--- config.mk ---
export PLATFORM = asap7
export DESIGN_NAME = ir_packet_tx
export DESIGN_NICKNAME = d
export VERILOG_FILES = /design/src/rtl/ir_packet_tx.sv
export SDC_FILE = /design/constraint.sdc
export NUM_CORES = 1
export LEC_CHECK = 0
export BUFFER_PORTS_ARGS = -buffer_cell BUFx3_ASAP7_75t_R
export CORE_MARGIN = 3
export CORE_UTILIZATION = 50
export CORNER = BC
export CTS_BUF_LIST = BUFx8_ASAP7_75t_R BUFx16f_ASAP7_75t_R
export DETAILED_ROUTE_END_ITERATION = 16
export GPL_ROUTABILITY_DRIVEN = 1
export MAX_ROUTING_LAYER = M5
export PLACE_DENSITY = 0.75
export SYNTH_ARGS = -nofsm -noshare
export SYNTH_HDL_FRONTEND = slang
export SYNTH_SLANG_ARGS = --single-unit
--- constraint.sdc ---
# times in ps, capacitances in fF
create_clock -name clk -period 458 [get_ports clk]
set_clock_uncertainty 10 [all_clocks]
set_input_delay 45.8 -clock clk [delete_from_list [all_inputs] [get_ports clk]]
set_output_delay 45.8 -clock clk [all_outputs]
set_load 3 [all_outputs]
--- src/rtl/ir_packet_tx.sv ---
// IR car-control packet transmitter: every TICK_CYCLES it sends start, car-select and four direction bursts, each followed by a gap.
// car packing (MSB first): {half_period, start_burst, car_select_burst, gap_size, assert_burst, deassert_burst}.
module ir_packet_tx #(
  parameter int TICK_CYCLES = 10_000_000,
  parameter int HP_W        = 16,
  parameter int CNT_W       = 8
) (
  input  logic                      clk,
  input  logic                      reset,
  input  logic [HP_W+5*CNT_W-1:0]   car,
  input  logic [3:0]                command,
  output logic                      ir_led,
  output logic                      busy,
  output logic                      packet_done
);

  localparam int CAR_W = HP_W + 5*CNT_W;
  localparam int TW    = $clog2(TICK_CYCLES + 1);

  // Segment index doubles as the FSM state; even = burst, odd = gap.
  localparam logic [3:0] SEG_START  = 4'd0;
  localparam logic [3:0] SEG_SELECT = 4'd2;
  localparam logic [3:0] SEG_RIGHT  = 4'd4;
  localparam logic [3:0] SEG_LEFT   = 4'd6;
  localparam logic [3:0] SEG_BACK   = 4'd8;
  localparam logic [3:0] SEG_FWD    = 4'd10;
  localparam logic [3:0] SEG_END    = 4'd12;

  function automatic logic [CNT_W-1:0] seg_count(input logic [3:0] s,
                                                 input logic [CAR_W-1:0] c,
                                                 input logic [3:0] cmd);
    logic [CNT_W-1:0] st, sel, gap, asb, deb, r;
    {st, sel, gap, asb, deb} = c[5*CNT_W-1:0];
    r = '0;
    if (s[0] && s < SEG_END) r = gap;
    else begin
      case (s)
        SEG_START:  r = st;
        SEG_SELECT: r = sel;
        SEG_RIGHT:  r = cmd[0] ? asb : deb;
        SEG_LEFT:   r = cmd[1] ? asb : deb;
        SEG_BACK:   r = cmd[2] ? asb : deb;
        SEG_FWD:    r = cmd[3] ? asb : deb;
        default:    r = '0;
      endcase
    end
    return r;
  endfunction

  // First segment at or after 'from' with a nonzero count, so empty segments cost no cycles.
  function automatic logic [3:0] first_seg(input logic [3:0] from,
                                           input logic [CAR_W-1:0] c,
                                           input logic [3:0] cmd);
    logic [3:0] r;
    r = SEG_END;
    for (int i = 11; i >= 0; i--)
      if (4'(i) >= from && seg_count(4'(i), c, cmd) != '0) r = 4'(i);
    return r;
  endfunction

  logic [TW-1:0]    tick_cnt;
  logic [CAR_W-1:0] car_q;
  logic [3:0]       cmd_q;
  logic [3:0]       seg;
  logic [CNT_W-1:0] pcnt;
  logic [HP_W-1:0]  hcnt;
  logic             phase;

  logic             tick;
  logic [HP_W-1:0]  hp_f, hp_m1;
  logic             half_end;
  logic [3:0]       launch_seg, nxt_seg;

  always_comb begin
    tick       = (tick_cnt == TW'(TICK_CYCLES - 1));
    hp_f       = car_q[CAR_W-1 -: HP_W];
    hp_m1      = (hp_f == '0) ? '0 : hp_f - HP_W'(1);
    half_end   = (hcnt == hp_m1);
    launch_seg = first_seg(SEG_START, car, command);
    nxt_seg    = first_seg(seg + 4'd1, car_q, cmd_q);
  end

  always_ff @(posedge clk) begin
    if (reset) begin
      tick_cnt    <= '0;
      car_q       <= '0;
      cmd_q       <= '0;
      seg         <= SEG_START;
      pcnt        <= '0;
      hcnt        <= '0;
      phase       <= 1'b0;
      busy        <= 1'b0;
      ir_led      <= 1'b0;
      packet_done <= 1'b0;
    end else begin
      tick_cnt    <= tick ? '0 : tick_cnt + TW'(1);
      packet_done <= 1'b0;
      if (!busy) begin
        ir_led <= 1'b0;
        if (tick) begin
          car_q <= car;
          cmd_q <= command;
          seg   <= launch_seg;
          pcnt  <= seg_count(launch_seg, car, command);
          hcnt  <= '0;
          phase <= 1'b0;
          if (launch_seg == SEG_END) packet_done <= 1'b1;
          else begin
            busy   <= 1'b1;
            ir_led <= ~launch_seg[0];
          end
        end
      end else if (half_end) begin
        hcnt <= '0;
        if (!phase) begin
          phase  <= 1'b1;
          ir_led <= 1'b0;
        end else if (pcnt != CNT_W'(1)) begin
          phase  <= 1'b0;
          pcnt   <= pcnt - CNT_W'(1);
          ir_led <= ~seg[0];
        end else if (nxt_seg == SEG_END) begin
          busy        <= 1'b0;
          packet_done <= 1'b1;
          ir_led      <= 1'b0;
        end else begin
          seg    <= nxt_seg;
          pcnt   <= seg_count(nxt_seg, car_q, cmd_q);
          phase  <= 1'b0;
          ir_led <= ~nxt_seg[0];
        end
      end else begin
        hcnt <= hcnt + HP_W'(1);
      end
    end
  end

endmodule

Word level (Yosys, flattened, before mapping). Index checks and enable logic that the tools add are counted.

Input port bits: 62. Logic and storage cells: 162. Register bits after elaboration: 116. Memory bits (read-only): 0. Memories: 0. Output and inout bits: 3. Bits in writable memories: 0. Bits in latches: 0.

Div/mod/pow operators: 0. Equality and inequality tests: 20. Magnitude comparators: 14. Shift-type cells: 0. Add/sub/neg operators: 5. Bitwise operators: 4. $mul: 0. Multiplexer cells: 72. Reductions and logical operators: 37.

Operators with widths (number): $mux 8 (16); $reduce_bool 8->1 (14); $pmux 8 s6 (2); $mux 4 (22); $mux 16 (4); $mux 1 (25); $add 24x1->24 const B (1); $eq 24x24->1 const B (1); $eq 4x4->1 const B (6); $add 16x1->16 const B (1); $eq 16x16->1 (1); $eq 4x3->1 const B (4); $ge 3x4->1 const A (4); $ge 4x4->1 const A (4); $logic_not 16->1 (1); $sub 16x1->16 const B (1); $logic_and 1x1->1 (14); $mux 3 (3); $eq 4x2->1 const B (2); $ge 1x4->1 const A (2); $ge 2x4->1 const A (2); $logic_not 4->1 (2); $lt 4x4->1 const B (2); $ne 8x1->1 const B (1); other kinds (11) (17).

Depth between registers and ports, before layout. Gate-level depths: netlist of run 1.

Word-level depth: 23. Mapped depth: 14. Gate-level depth less buffers: 10.

Least setup slack after synthesis of run 1. Ideal clock, no wire load.

Path kind: register -> register. From: register tick_cnt[0]. To: register tick_cnt[22]. Path slack: 94.6 ps. Stages on the path, launching flop included: 11. Arrival time: 338.4 ps. Library setup time: 15.0 ps. Data required time: 433.0 ps. Clock period less this slack: 363.4 ps. Buffers on the path: 0. Cell sequence: DFFHQNx1 OR4x1 OR5x1 OR5x1 OR3x2 OR2x2 OR3x1 OR3x1 OR2x2 XOR2x2 AND2x2.

Longest elaborated chain between the ends: 2. Elaborated cells on any way between the ends: 3. Those cells by class: add/sub: 1; eq/ne: 1; reduce/logical: 1.

RTL lines: start: declaration (RTL line 61) `logic [TW-1:0] tick_cnt;`; start signal: assignment (RTL line 96) `tick_cnt <= tick ? '0 : tick_cnt + TW'(1);`; parallel branches: the longest is 2 deep, another holds $add 24x1->24.

Several ways; the timed one is not identified. A chain may end at the register's enable or synchronous reset.

Final worst setup path of run 1.
From: register car_q[40]. To: register hcnt[13].

Longest elaborated chain between the ends: 5. Elaborated cells on any way between the ends: 6. Those cells by class: add/sub: 1; eq/ne: 1; mux: 3; reduce/logical: 1.

RTL lines: start: declaration (RTL line 62) `logic [CAR_W-1:0] car_q;`; start signal: assignment (RTL line 101) `car_q <= car;`; $sub 16x1->16 or $logic_not 16->1 (tied branches) (RTL line 77) `hp_m1 = (hp_f == '0) ? '0 : hp_f - HP_W'(1);`; $mux 16 * (RTL line 77); $eq 16x16->1 * (RTL line 78) `half_end = (hcnt == hp_m1);`; $mux 16 * (RTL line 113) `end else if (half_end) begin`; $mux 16 * (RTL line 98) `if (!busy) begin`; end signal: assignment (RTL line 133) `hcnt <= hcnt + HP_W'(1);`; end: declaration (RTL line 66) `logic [HP_W-1:0] hcnt;`.

Every way passes the cells marked *; elsewhere a longest branch is shown, timed or not.

==> metrics, run 1 <==
clock slew at reported path FFs=10 ps; PwrDens=7650 nW/um2; ys flop type=DFFHQNx1; 1st-iter DRT viols=312; Tmin final=402 ps; crit-path max cell delay=56 ps; P_sw=0.231 mW; Routed WL=3160 um; HPWL after DPL=2340 um; WP data arrival=437 ps; post-synthesis async set-or-reset flop share=0; clk buf depth=2; area grow syn2layout=12.3%; Slew Limit Fails=0; Lkg Pwr=96.5 nW; Root Driver=BUFx8; worst hold margin=3.70 ps; Worst Hold Depth=3; period utilization=0.877; # setup viols final=0; Initial Util=0.511; Max-Cap Viols=0; Clock H-tree levels=4; total negative slack=0 ps; Worst slew margin=0.515; antenna fix cells=0; Mean Syn Cell Area=0.121 um2; Required @ worst endpoint=494 ps; core area=241 um2; Final ANT Viol Nets=0; synthesized cell area=123 um2; sequential share of the synthesized area=0.275; total power=1.06 mW; Overall Global Routing Usage=0.101; Comb pwr share=0.070; CP Class=flip-flop to flip-flop; vias in the first global route=8,910; via/cell ratio=8.52; global route overflow=0; proportion of layout cells with a drive suffix above 1=0.372; area leader, netlist=DFFHQNx1; Max Clock Freq=2490 MHz; Int Pwr=0.826 mW; actual slew at the worst max-slew pin=155 ps; NumNets Final=1,146; worst-path cell chain=AND4x1 > AND5x1 > XNOR2x2 > AO32x1 > AO32x1 > AND5x1 > AOI21x1 > AND2x2 > AND4x1 > AO21x1; Critical Path Start Type=flip-flop; CTS Buf Count=17; Setup Buffers After CTS=0; Distinct cells, synth=38; worst-path fanout max=12; post-synth top area share=0.275; Hold Vio Cnt, Final=0; Hold Path Class=primary input to flip-flop; Critical-path top delay cell=AND4x1; Avg WL per Cell=2.61 um; clock network fraction of total power=0.565; CTS Sinks=116; clock insertion delay at the later pin of the skew report=65 ps; Cell Rows=57; RePlAce Congestion=0.702; crit path capture type=flip-flop; vias=10.3k; DIE AREA=470 um2; Layout Cells excl Fill=1,210; top post-synthesis cells by area=DFFHQNx1 27%, OA211x2 8.1%, AO21x1 6.5%; first-pass GRT wire length=4810 um; chip height=21.7 um; RSZ-0062 raised after global routing=no; TritonCTS clock tree=built; r2r worst-path depth=10; IO Port Bufs=64; placed cell count=1,135; I/O pin count=65; syn_nets=1,076; Yosys warnings=1; Flop pwr share=0.366; peak supply drop=4.78 mV; status=finished clean; synthesized flop and latch total=116; Sw Ratio=0.218; largest net degree at the start of global routing=60; Final Util=0.573; router iterations before antenna repair=4; Die X=21.7 um; Cells after Synth=1,014; DRC violation count after routing=0
[final cells by class]
class | count | area (um2)
Fill cell | 1265 | 103
Multi-Input combinational cell | 775 | 81.9
Sequential cell | 116 | 33.8
Timing Repair Buffer | 115 | 9.59
Clock buffer | 21 | 6.30
Tap cell | 114 | 3.32
Inverter | 59 | 2.58
Clock inverter | 10 | 0.627
[cells in the final DEF (no fill, tap or decap), types with 17 or more instances in the layout]
cell      count
OA211x2      85
BUFx3        68
AND3x1       60
AND2x2       74
OR3x1        56
NOR2x1       30
OAI21x1      25
DFFHQNx1    116
NAND2x1      86
AND4x1       32
AO21x1       92
OR4x1        23
INVx1        62
OA21x2       35
BUFx16f      18
AO221x1      25
OR2x2        22
BUFx2        44
XNOR2x2      17
[worst max-delay path: cells and delay by family (launching register included)]
family,cells,cell delay (ps)
DFF,1,55
and+or+nand+nor,5,189
AOI/OAI and AO/OA,4,94
xor gates and xnor gates,1,28
[per-stage QoR]
step | instance area (um2) | setup slack [ps]
6_report | 138 | 56.3
4_1_cts | 138 | 56.8
3_3_place_gp | 128 | 70.9
5_1_grt | 138 | 48.3
3_5_place_dp | 128 | 67.0
2_1_floorplan | 123 | 94.6
[final timing paths]
kind | from | end | slack [ps]
worst max-delay path | car_q[40] | hcnt[13] | 56
worst min-delay path | car[42] | car_q[42] | 4
worst max register to register | car_q[40] | hcnt[13] | 56
worst min register to register | tick_cnt[6] | tick_cnt[6] | 36
[sequential cells by signal, indices dropped and copies added (netlist names)]
register	count
busy	1
car_q	56
cmd_q	4
hcnt	16
ir_led	1
packet_done	1
pcnt	8
phase	1
seg	4
tick_cnt	24
[metal layers]
layer	share of wire	vias up	global-route usage	wire [um]
M7	0	-	-	0
M6	0	0	-	0
M5	0.030	0	0.0196	95
M4	0.13	88	0.0276	412
M3	0.48	785	0.153	1520
M2	0.36	5536	0.175	1130
M1	-	3901	-	-
[power by group through the flow]
stage	Sequential (mW)	Clock, mW	Combinational [mW]
after floorplan	0.397	0	0.0376
after global placement	0.397	0	0.0638
after detailed placement	0.397	0	0.0640
after CTS	0.387	0.599	0.0724
after global routing	0.386	0.614	0.0758
final	0.386	0.597	0.0735
[synthesized netlist by cell type (5+ instances only)]
cell type and n:
XOR2x2 14, AO21x1 92, AOI21x1 12, AO221x1 25
AO32x1 13, NAND2x1 86, OAI21x1 25, OA21x2 35
AO31x2 5, AOI221x1 5, NOR2x1 30, AND2x2 74
DFFHQNx1 116, AND3x1 60, INVx1 59, AOI211x1 9
OA211x2 85, BUFx2 62, XNOR2x2 17, AND5x1 14
OR3x1 56, AND4x1 32, OR4x1 23, NAND3x1 9
OR2x2 22, OR5x1 8
[kinds of logic after synthesis]
logic type,Yosys count,synth area share
AND/OR/NAND/NOR,420,0.318
buffers and inverters,123,0.0591
adder cells (fa/ha/maj),1,0.00107
flip-flops,116,0.275
AO/OA/AOI/OAI,323,0.306
XOR/XNOR,31,0.0404
[repair_timing]
action	4_1_cts	5_1_grt
hold endpoints to repair	42	1
hold buffers	43	1
resized for setup	0	0
(Power assumes the default switching activity.)
==> run 2: changes to the inputs <==
- ABC_CLOCK_PERIOD_IN_PS: default -> 458
- RECOVER_POWER: default -> 100
==> run 2 against run 1 <==
Effect of this change: setup slack lost 4.8 ps; design area fell by 0.20%; hold slack lost 0.70 ps; combinational power fell by 0.7%; fmax fell by 1.2%; clock power is essentially flat; register-to-register slack lost 5 ps; non-clock buffer count stayed put; die area did not move.
==> metrics, run 2 (same netlist as run 1, synthesis figures left out) <==
Largest Register=car_q (unchanged); routed wl M3=1520 um (about the same); Setup Buffers After CTS=0 (unchanged); Critical Path Start Type=flip-flop (unchanged); largest net degree at the start of global routing=60 (unchanged); WL M2=1130 um (about the same); period utilization=0.888 (was 0.877); Lkg Pwr=95.9 nW (was 96.5 nW); Comb pwr share=0.069 (was 0.070); crit path capture type=flip-flop (unchanged); Overall Global Routing Usage=0.101 (unchanged); total power=1.06 mW (about the same); Max Clock Freq=2460 MHz (was 2490 MHz); PwrDens=7670 nW/um2 (was 7650 nW/um2); Initial Util=0.511 (unchanged); TritonCTS clock tree=built (unchanged); CTS Buf Count=17 (unchanged); commonest non-fill, non-tap cell in the layout=DFFHQNx1 (unchanged); CTS Sinks=116 (unchanged); peak supply drop=4.96 mV (was 4.78 mV); Cell Rows=57 (unchanged); DRC violation count after routing=0 (unchanged); Routed WL=3160 um (about the same); Max-Cap Viols=0 (unchanged); proportion of layout cells with a drive suffix above 1=0.371 (was 0.372); area grow syn2layout=12.1% (was 12.3%); NumNets Final=1,146 (unchanged); 1st-iter DRT viols=304 (was 312); HPWL after DPL=2340 um (unchanged); WL M4=418 um (was 412 um); Worst Hold Depth=3 (unchanged); first-pass GRT wire length=4810 um (unchanged); Final ANT Viol Nets=0 (unchanged); max FFs per register=56 (unchanged); IO Port Bufs=64 (unchanged); worst-path fanout max=12 (unchanged); Clock H-tree levels=4 (unchanged); status=finished clean (unchanged); Largest regs=car_q: 56 flops, tick_cnt: 24 flops, hcnt: 16 flops (unchanged); filler cell count=1,273 (was 1,265); Die X=21.7 um (unchanged); Resize count post-CTS=0 (unchanged); most frequent cells in the layout=116 x DFFHQNx1, 92 x AO21x1, 87 x NAND2x1 (was 116 x DFFHQNx1, 92 x AO21x1, 86 x NAND2x1); vias in the first global route=8,910 (unchanged); Required @ worst endpoint=499 ps (was 494 ps); Sw Ratio=0.219 (was 0.218); chip height=21.7 um (unchanged); total negative slack=0 ps (unchanged); Flop pwr share=0.365 (was 0.366); RSZ-0062 raised after global routing=no (unchanged); worst hold margin=3.00 ps (was 3.70 ps); Avg WL per Cell=2.61 um (about the same); router iterations before antenna repair=4 (unchanged); actual slew at the worst max-slew pin=171 ps (was 155 ps); Hold Vio Cnt, Final=0 (unchanged); clock insertion delay at the later pin of the skew report=66 ps (was 65 ps); vias=10.3k (about the same); Worst slew margin=0.464 (was 0.515); r2r worst-path depth=10 (unchanged); antenna fix cells=0 (unchanged); Root Driver=BUFx8 (unchanged); I/O pin count=65 (unchanged); DIE AREA=470 um2 (unchanged); Slew Limit Fails=0 (unchanged); RePlAce Congestion=0.702 (unchanged); clock slew at reported path FFs=10 ps (about the same); via/cell ratio=8.51 (was 8.52); P_sw=0.232 mW (was 0.231 mW); clk buf depth=2 (unchanged); clock network fraction of total power=0.566 (was 0.565); global route overflow=0 (unchanged); Tmin final=407 ps (was 402 ps); Hold Path Class=primary input to flip-flop (unchanged); WP data arrival=447 ps (was 437 ps); CP Class=flip-flop to flip-flop (unchanged); core area=241 um2 (unchanged); # setup viols final=0 (unchanged); Int Pwr=0.826 mW (about the same)
run 2: metal layers:
| metal | vias up | track usage | part of all wire |
|---|---|---|---|
| M6 | 0 | - | 0 |
| M2 | 5538 | 0.175 | 0.36 |
| M5 | 0 | 0.0196 | 0.032 |
| M4 | 85 | 0.0276 | 0.13 |
| M7 | - | - | 0 |
| M1 | 3901 | - | - |
| M3 | 777 | 0.153 | 0.48 |
run 2: layout make-up:
cell class | count | area, um2 | area share
repair buffers | 115 | 9.37 | 0.0680
clock buffers | 21 | 6.30 | 0.0457
clock inverters | 10 | 0.627 | 0.00455
multi-input cells | 775 | 81.9 | 0.594
inverters | 59 | 2.58 | 0.0187
well taps | 114 | 3.32 | 0.0241
flip-flops and latches | 116 | 33.8 | 0.245
run 2: worst max-delay path: stages (launching register included):
cell and delay, ps:
DFFHQNx1 55, AND4x1 56, AND5x1 44, XNOR2x2 25, AO32x1 17, AO32x1 21
AND5x1 38, AOI21x1 29, NAND2x1 48, NOR3x1 25, AO21x1 19
run 2: worst paths after layout:
path,endpoint,slack (ps),startpoint
setup / recovery,hcnt[15],51,car_q[40]
setup reg to reg,hcnt[15],51,car_q[40]
hold reg to reg,tick_cnt[6],36,tick_cnt[6]
hold / removal,car_q[42],3,car[42]
run 2: timing repair:
item,in CTS,in global routing
hold endpoints to repair,42,1
hold buffers,43,1
endpoints found under the setup margin,0,0
run 2: power groups by stage:
stage	logic [mW]	clock network, mW	registers, mW
final	0.0730	0.598	0.386
after global routing	0.0754	0.614	0.386
after CTS	0.0724	0.599	0.387
after detailed placement	0.0640	0	0.397
after global placement	0.0638	0	0.397
after floorplan	0.0376	0	0.397
run 2: per-stage QoR:
| step | utilization | area, um2 | std cells | setup WS, ps |
|---|---|---|---|---|
| after CTS | 0.573 | 138 | 1209 | 56.8 |
| final | 0.572 | 138 | 1210 | 51.4 |
| after floorplan | - | 123 | 1014 | 94.6 |
| after global placement | 0.531 | 128 | 1135 | 70.9 |
| after global routing | 0.572 | 138 | 1210 | 45.7 |
| after detailed placement | 0.531 | 128 | 1135 | 67.0 |
==> run 3: changes to the inputs <==
- ABC_AREA: default -> 1
- CAP_MARGIN: default -> 20
==> run 3 against run 2 <==
Effect of this change: utilization up 0.35 points; die area up 11%; setup slack worse by 11 ps; critical path depth is 5 higher; non-clock buffer count rose by 21; clock power rose by 5.0%; first-iteration DRC count fell by 38%; register-to-register slack worse by 11 ps; area after synthesis increased by 15%; via count up 4.5%; final cell count is 22% higher; fmax decreased by 2.6%; critical path type unchanged; critical endpoint is now pcnt[7]; largest cell class unchanged.
==> metrics, run 3 <==
status=finished clean (unchanged); Lkg Pwr=110 nW (was 95.9 nW); Setup Buffers After CTS=0 (unchanged); PwrDens=7460 nW/um2 (was 7670 nW/um2); worst-path cell chain=NAND2x2 > NOR2x2 > NAND3x1 > NOR3x2 > NAND3x1 > NOR3x2 > AOI21x1 > XOR2x2 > NAND2x1 > NOR2x1 > NAND2x1 > OAI21x1 > NAND3x2 > AND2x2 > NOR2x2 (was AND4x1 > AND5x1 > XNOR2x2 > AO32x1 > AO32x1 > AND5x1 > AOI21x1 > NAND2x1 > NOR3x1 > AO21x1); Largest regs=car_q: 56 flops, tick_cnt: 24 flops, hcnt: 16 flops (unchanged); Post-CTS Hold Fix Bufs=60 (was 43); most frequent cells in the layout=217 x NAND2x1, 155 x INVx1, 123 x NOR2x1 (was 116 x DFFHQNx1, 92 x AO21x1, 87 x NAND2x1); 1st-iter DRT viols=187 (was 304); Hold Vio Cnt, Final=0 (unchanged); actual slew at the worst max-slew pin=293 ps (was 171 ps); CTS Sinks=116 (unchanged); total negative slack=0 ps (unchanged); ys flop type=DFFHQNx1 (unchanged); I/O pin count=65 (unchanged); Hold Path Class=primary input to flip-flop (unchanged); vias in the first global route=9,735 (was 8,910); chip height=22.8 um (was 21.7 um); WP data arrival=455 ps (was 447 ps); clock slew at reported path FFs=11 ps (was 10 ps); Max Clock Freq=2400 MHz (was 2460 MHz); DIE AREA=521 um2 (was 470 um2); Slew Limit Fails=0 (unchanged); crit-path max cell delay=48 ps (was 56 ps); Root Driver=BUFx8 (unchanged); period utilization=0.911 (was 0.888); Avg WL per Cell=2.20 um (was 2.61 um); IO Port Bufs=64 (unchanged); most frequent cells after synthesis=217 x NAND2x1, 155 x INVx1, 123 x NOR2x1, 116 x DFFHQNx1, 101 x OA21x2 (was 116 x DFFHQNx1, 92 x AO21x1, 86 x NAND2x1, 85 x OA211x2, 74 x AND2x2); Initial Util=0.512 (was 0.511); CP Class=flip-flop to flip-flop (unchanged); global route overflow=0 (unchanged); commonest non-fill, non-tap cell in the layout=NAND2x1 (was DFFHQNx1); Routed WL=3260 um (was 3160 um); NumNets Final=1,410 (was 1,146); Overall Global Routing Usage=0.0965 (was 0.101); Max-Cap Viols=0 (unchanged); syn_nets=1,308 (was 1,076); filler cell count=1,431 (was 1,273); Mean Syn Cell Area=0.114 um2 (was 0.121 um2); Critical-path top delay cell=DFFHQNx1 (was AND4x1); first-pass GRT wire length=5100 um (was 4810 um); Yosys warnings=1 (unchanged); CTS Buf Count=17 (unchanged); Distinct cells, synth=39 (was 38); vias=10.8k (was 10.3k); TritonCTS clock tree=built (unchanged); Required @ worst endpoint=496 ps (was 499 ps); synthesized flop and latch total=116 (unchanged); Final Instance Area=159 um2 (was 138 um2); worst-path fanout max=17 (was 12); # setup viols final=0 (unchanged); area leader, netlist=DFFHQNx1 (unchanged); area grow syn2layout=12.5% (was 12.1%); Cell Rows=61 (was 57); proportion of layout cells with a drive suffix above 1=0.304 (was 0.371); area post-placement=148 um2 (was 128 um2); RePlAce Congestion=0.661 (was 0.702); Tmin final=417 ps (was 407 ps); RSZ-0062 raised after global routing=no (unchanged); most common cell in the netlist=NAND2x1 (was DFFHQNx1); HPWL after DPL=2560 um (was 2340 um); top post-synthesis cells by area=DFFHQNx1 24%, NAND2x1 13%, NOR2x1 7.6% (was DFFHQNx1 27%, OA211x2 8.1%, AO21x1 6.5%); Worst slew margin=0.0831 (was 0.464); Final ANT Viol Nets=0 (unchanged); post-synthesis async set-or-reset flop share=0 (unchanged); Clock H-tree levels=4 (unchanged); largest net degree at the start of global routing=59 (was 60); DRC violation count after routing=0 (unchanged); crit path capture type=flip-flop (unchanged); max FFs per register=56 (unchanged); post-synth top area share=0.239 (was 0.275); Resize count post-CTS=0 (unchanged); Critical Path Start Type=flip-flop (unchanged); core area=277 um2 (was 241 um2); synthesized cell area=142 um2 (was 123 um2); via/cell ratio=7.26 (was 8.51); clock insertion delay at the later pin of the skew report=60 ps (was 66 ps); clk buf depth=2 (unchanged); peak supply drop=4.45 mV (was 4.96 mV); Die X=22.8 um (was 21.7 um); Largest Register=car_q (unchanged); Cells after Synth=1,246 (was 1,014); router iterations before antenna repair=3 (was 4); sequential share of the synthesized area=0.239 (was 0.275); antenna fix cells=0 (unchanged)
-- run 3: cell count changes after synthesis, moves of 66 or more --
cell / before / now
AOI21x1: 12 / 85
INVx1: 59 / 155
NAND2x1: 86 / 217
NOR2x1: 30 / 123
OA21x2: 35 / 101
OAI21x1: 25 / 92
-- run 3: worst max-delay path, delay by kind of cell (launching register included) --
kind	cells	cell delay, ps
xor gates and xnor gates	1	30
AOI/OAI and AO/OA	2	68
DFF	1	48
and+or+nand+nor	12	239
-- run 3: logic make-up (layout without fill, tap and decap cells) --
family / count (synthesis) / after routing / synth area share
buffers and inverters: 210 / 324 / 0.0785
AOI/OAI and AO/OA: 360 / 360 / 0.283
and+or+nand+nor: 508 / 508 / 0.341
xor gates and xnor gates: 52 / 52 / 0.0592
DFF: 116 / 116 / 0.239
-- run 3: layout make-up --
cell class	count	area [um2]	area share
clock inverters	11	1.43	0.00897
repair buffers	136	10.9	0.0686
flip-flops and latches	116	33.8	0.212
well taps	122	3.56	0.0223
multi-input cells	920	96.4	0.605
inverters	157	6.90	0.0433
clock buffers	20	6.27	0.0394
-- run 3: per-layer routing --
metal  part of all wire  global-route usage  wire length (um)  up-vias
M7                    0                   -                 0        -
M6                    0                   -                 0        0
M5                0.027              0.0186                89        0
M4                 0.10              0.0212               329       77
M3                 0.48               0.147              1570      540
M2                 0.39               0.172              1270     5855
M1                    -                   -                 -     4289
-- run 3: stage by stage --
step	power (mW)	hold slack [ps]	util	std cells	setup slack (ps)
finish	1.19	4.09	0.576	1482	40.6
global route	1.21	2.35	0.576	1482	25.8
CTS	1.19	0.0256	0.577	1481	57.1
detailed placement	0.559	29.9	0.533	1390	58.1
global placement	0.559	29.0	0.533	1390	64.0
floorplan	0.528	27.0	-	1246	114
-- run 3: report_power, final --
| group | total, mW | switching [mW] | internal (mW) | leakage [nW] |
|---|---|---|---|---|
| combinational | 0.161 | 0.0883 | 0.0732 | 83.4 |
| sequential | 0.399 | 0.00735 | 0.392 | 19.1 |
| clock | 0.628 | 0.221 | 0.406 | 7.12 |
-- run 3: path summary, 6_finish.rpt --
path	start	to	slack [ps]	cells after the start
min	car[26]	car_q[26]	4	4
max reg2reg	car_q[41]	pcnt[7]	41	15
max	car_q[41]	pcnt[7]	41	15
min reg2reg	car_q[16]	car_q[16]	30	1
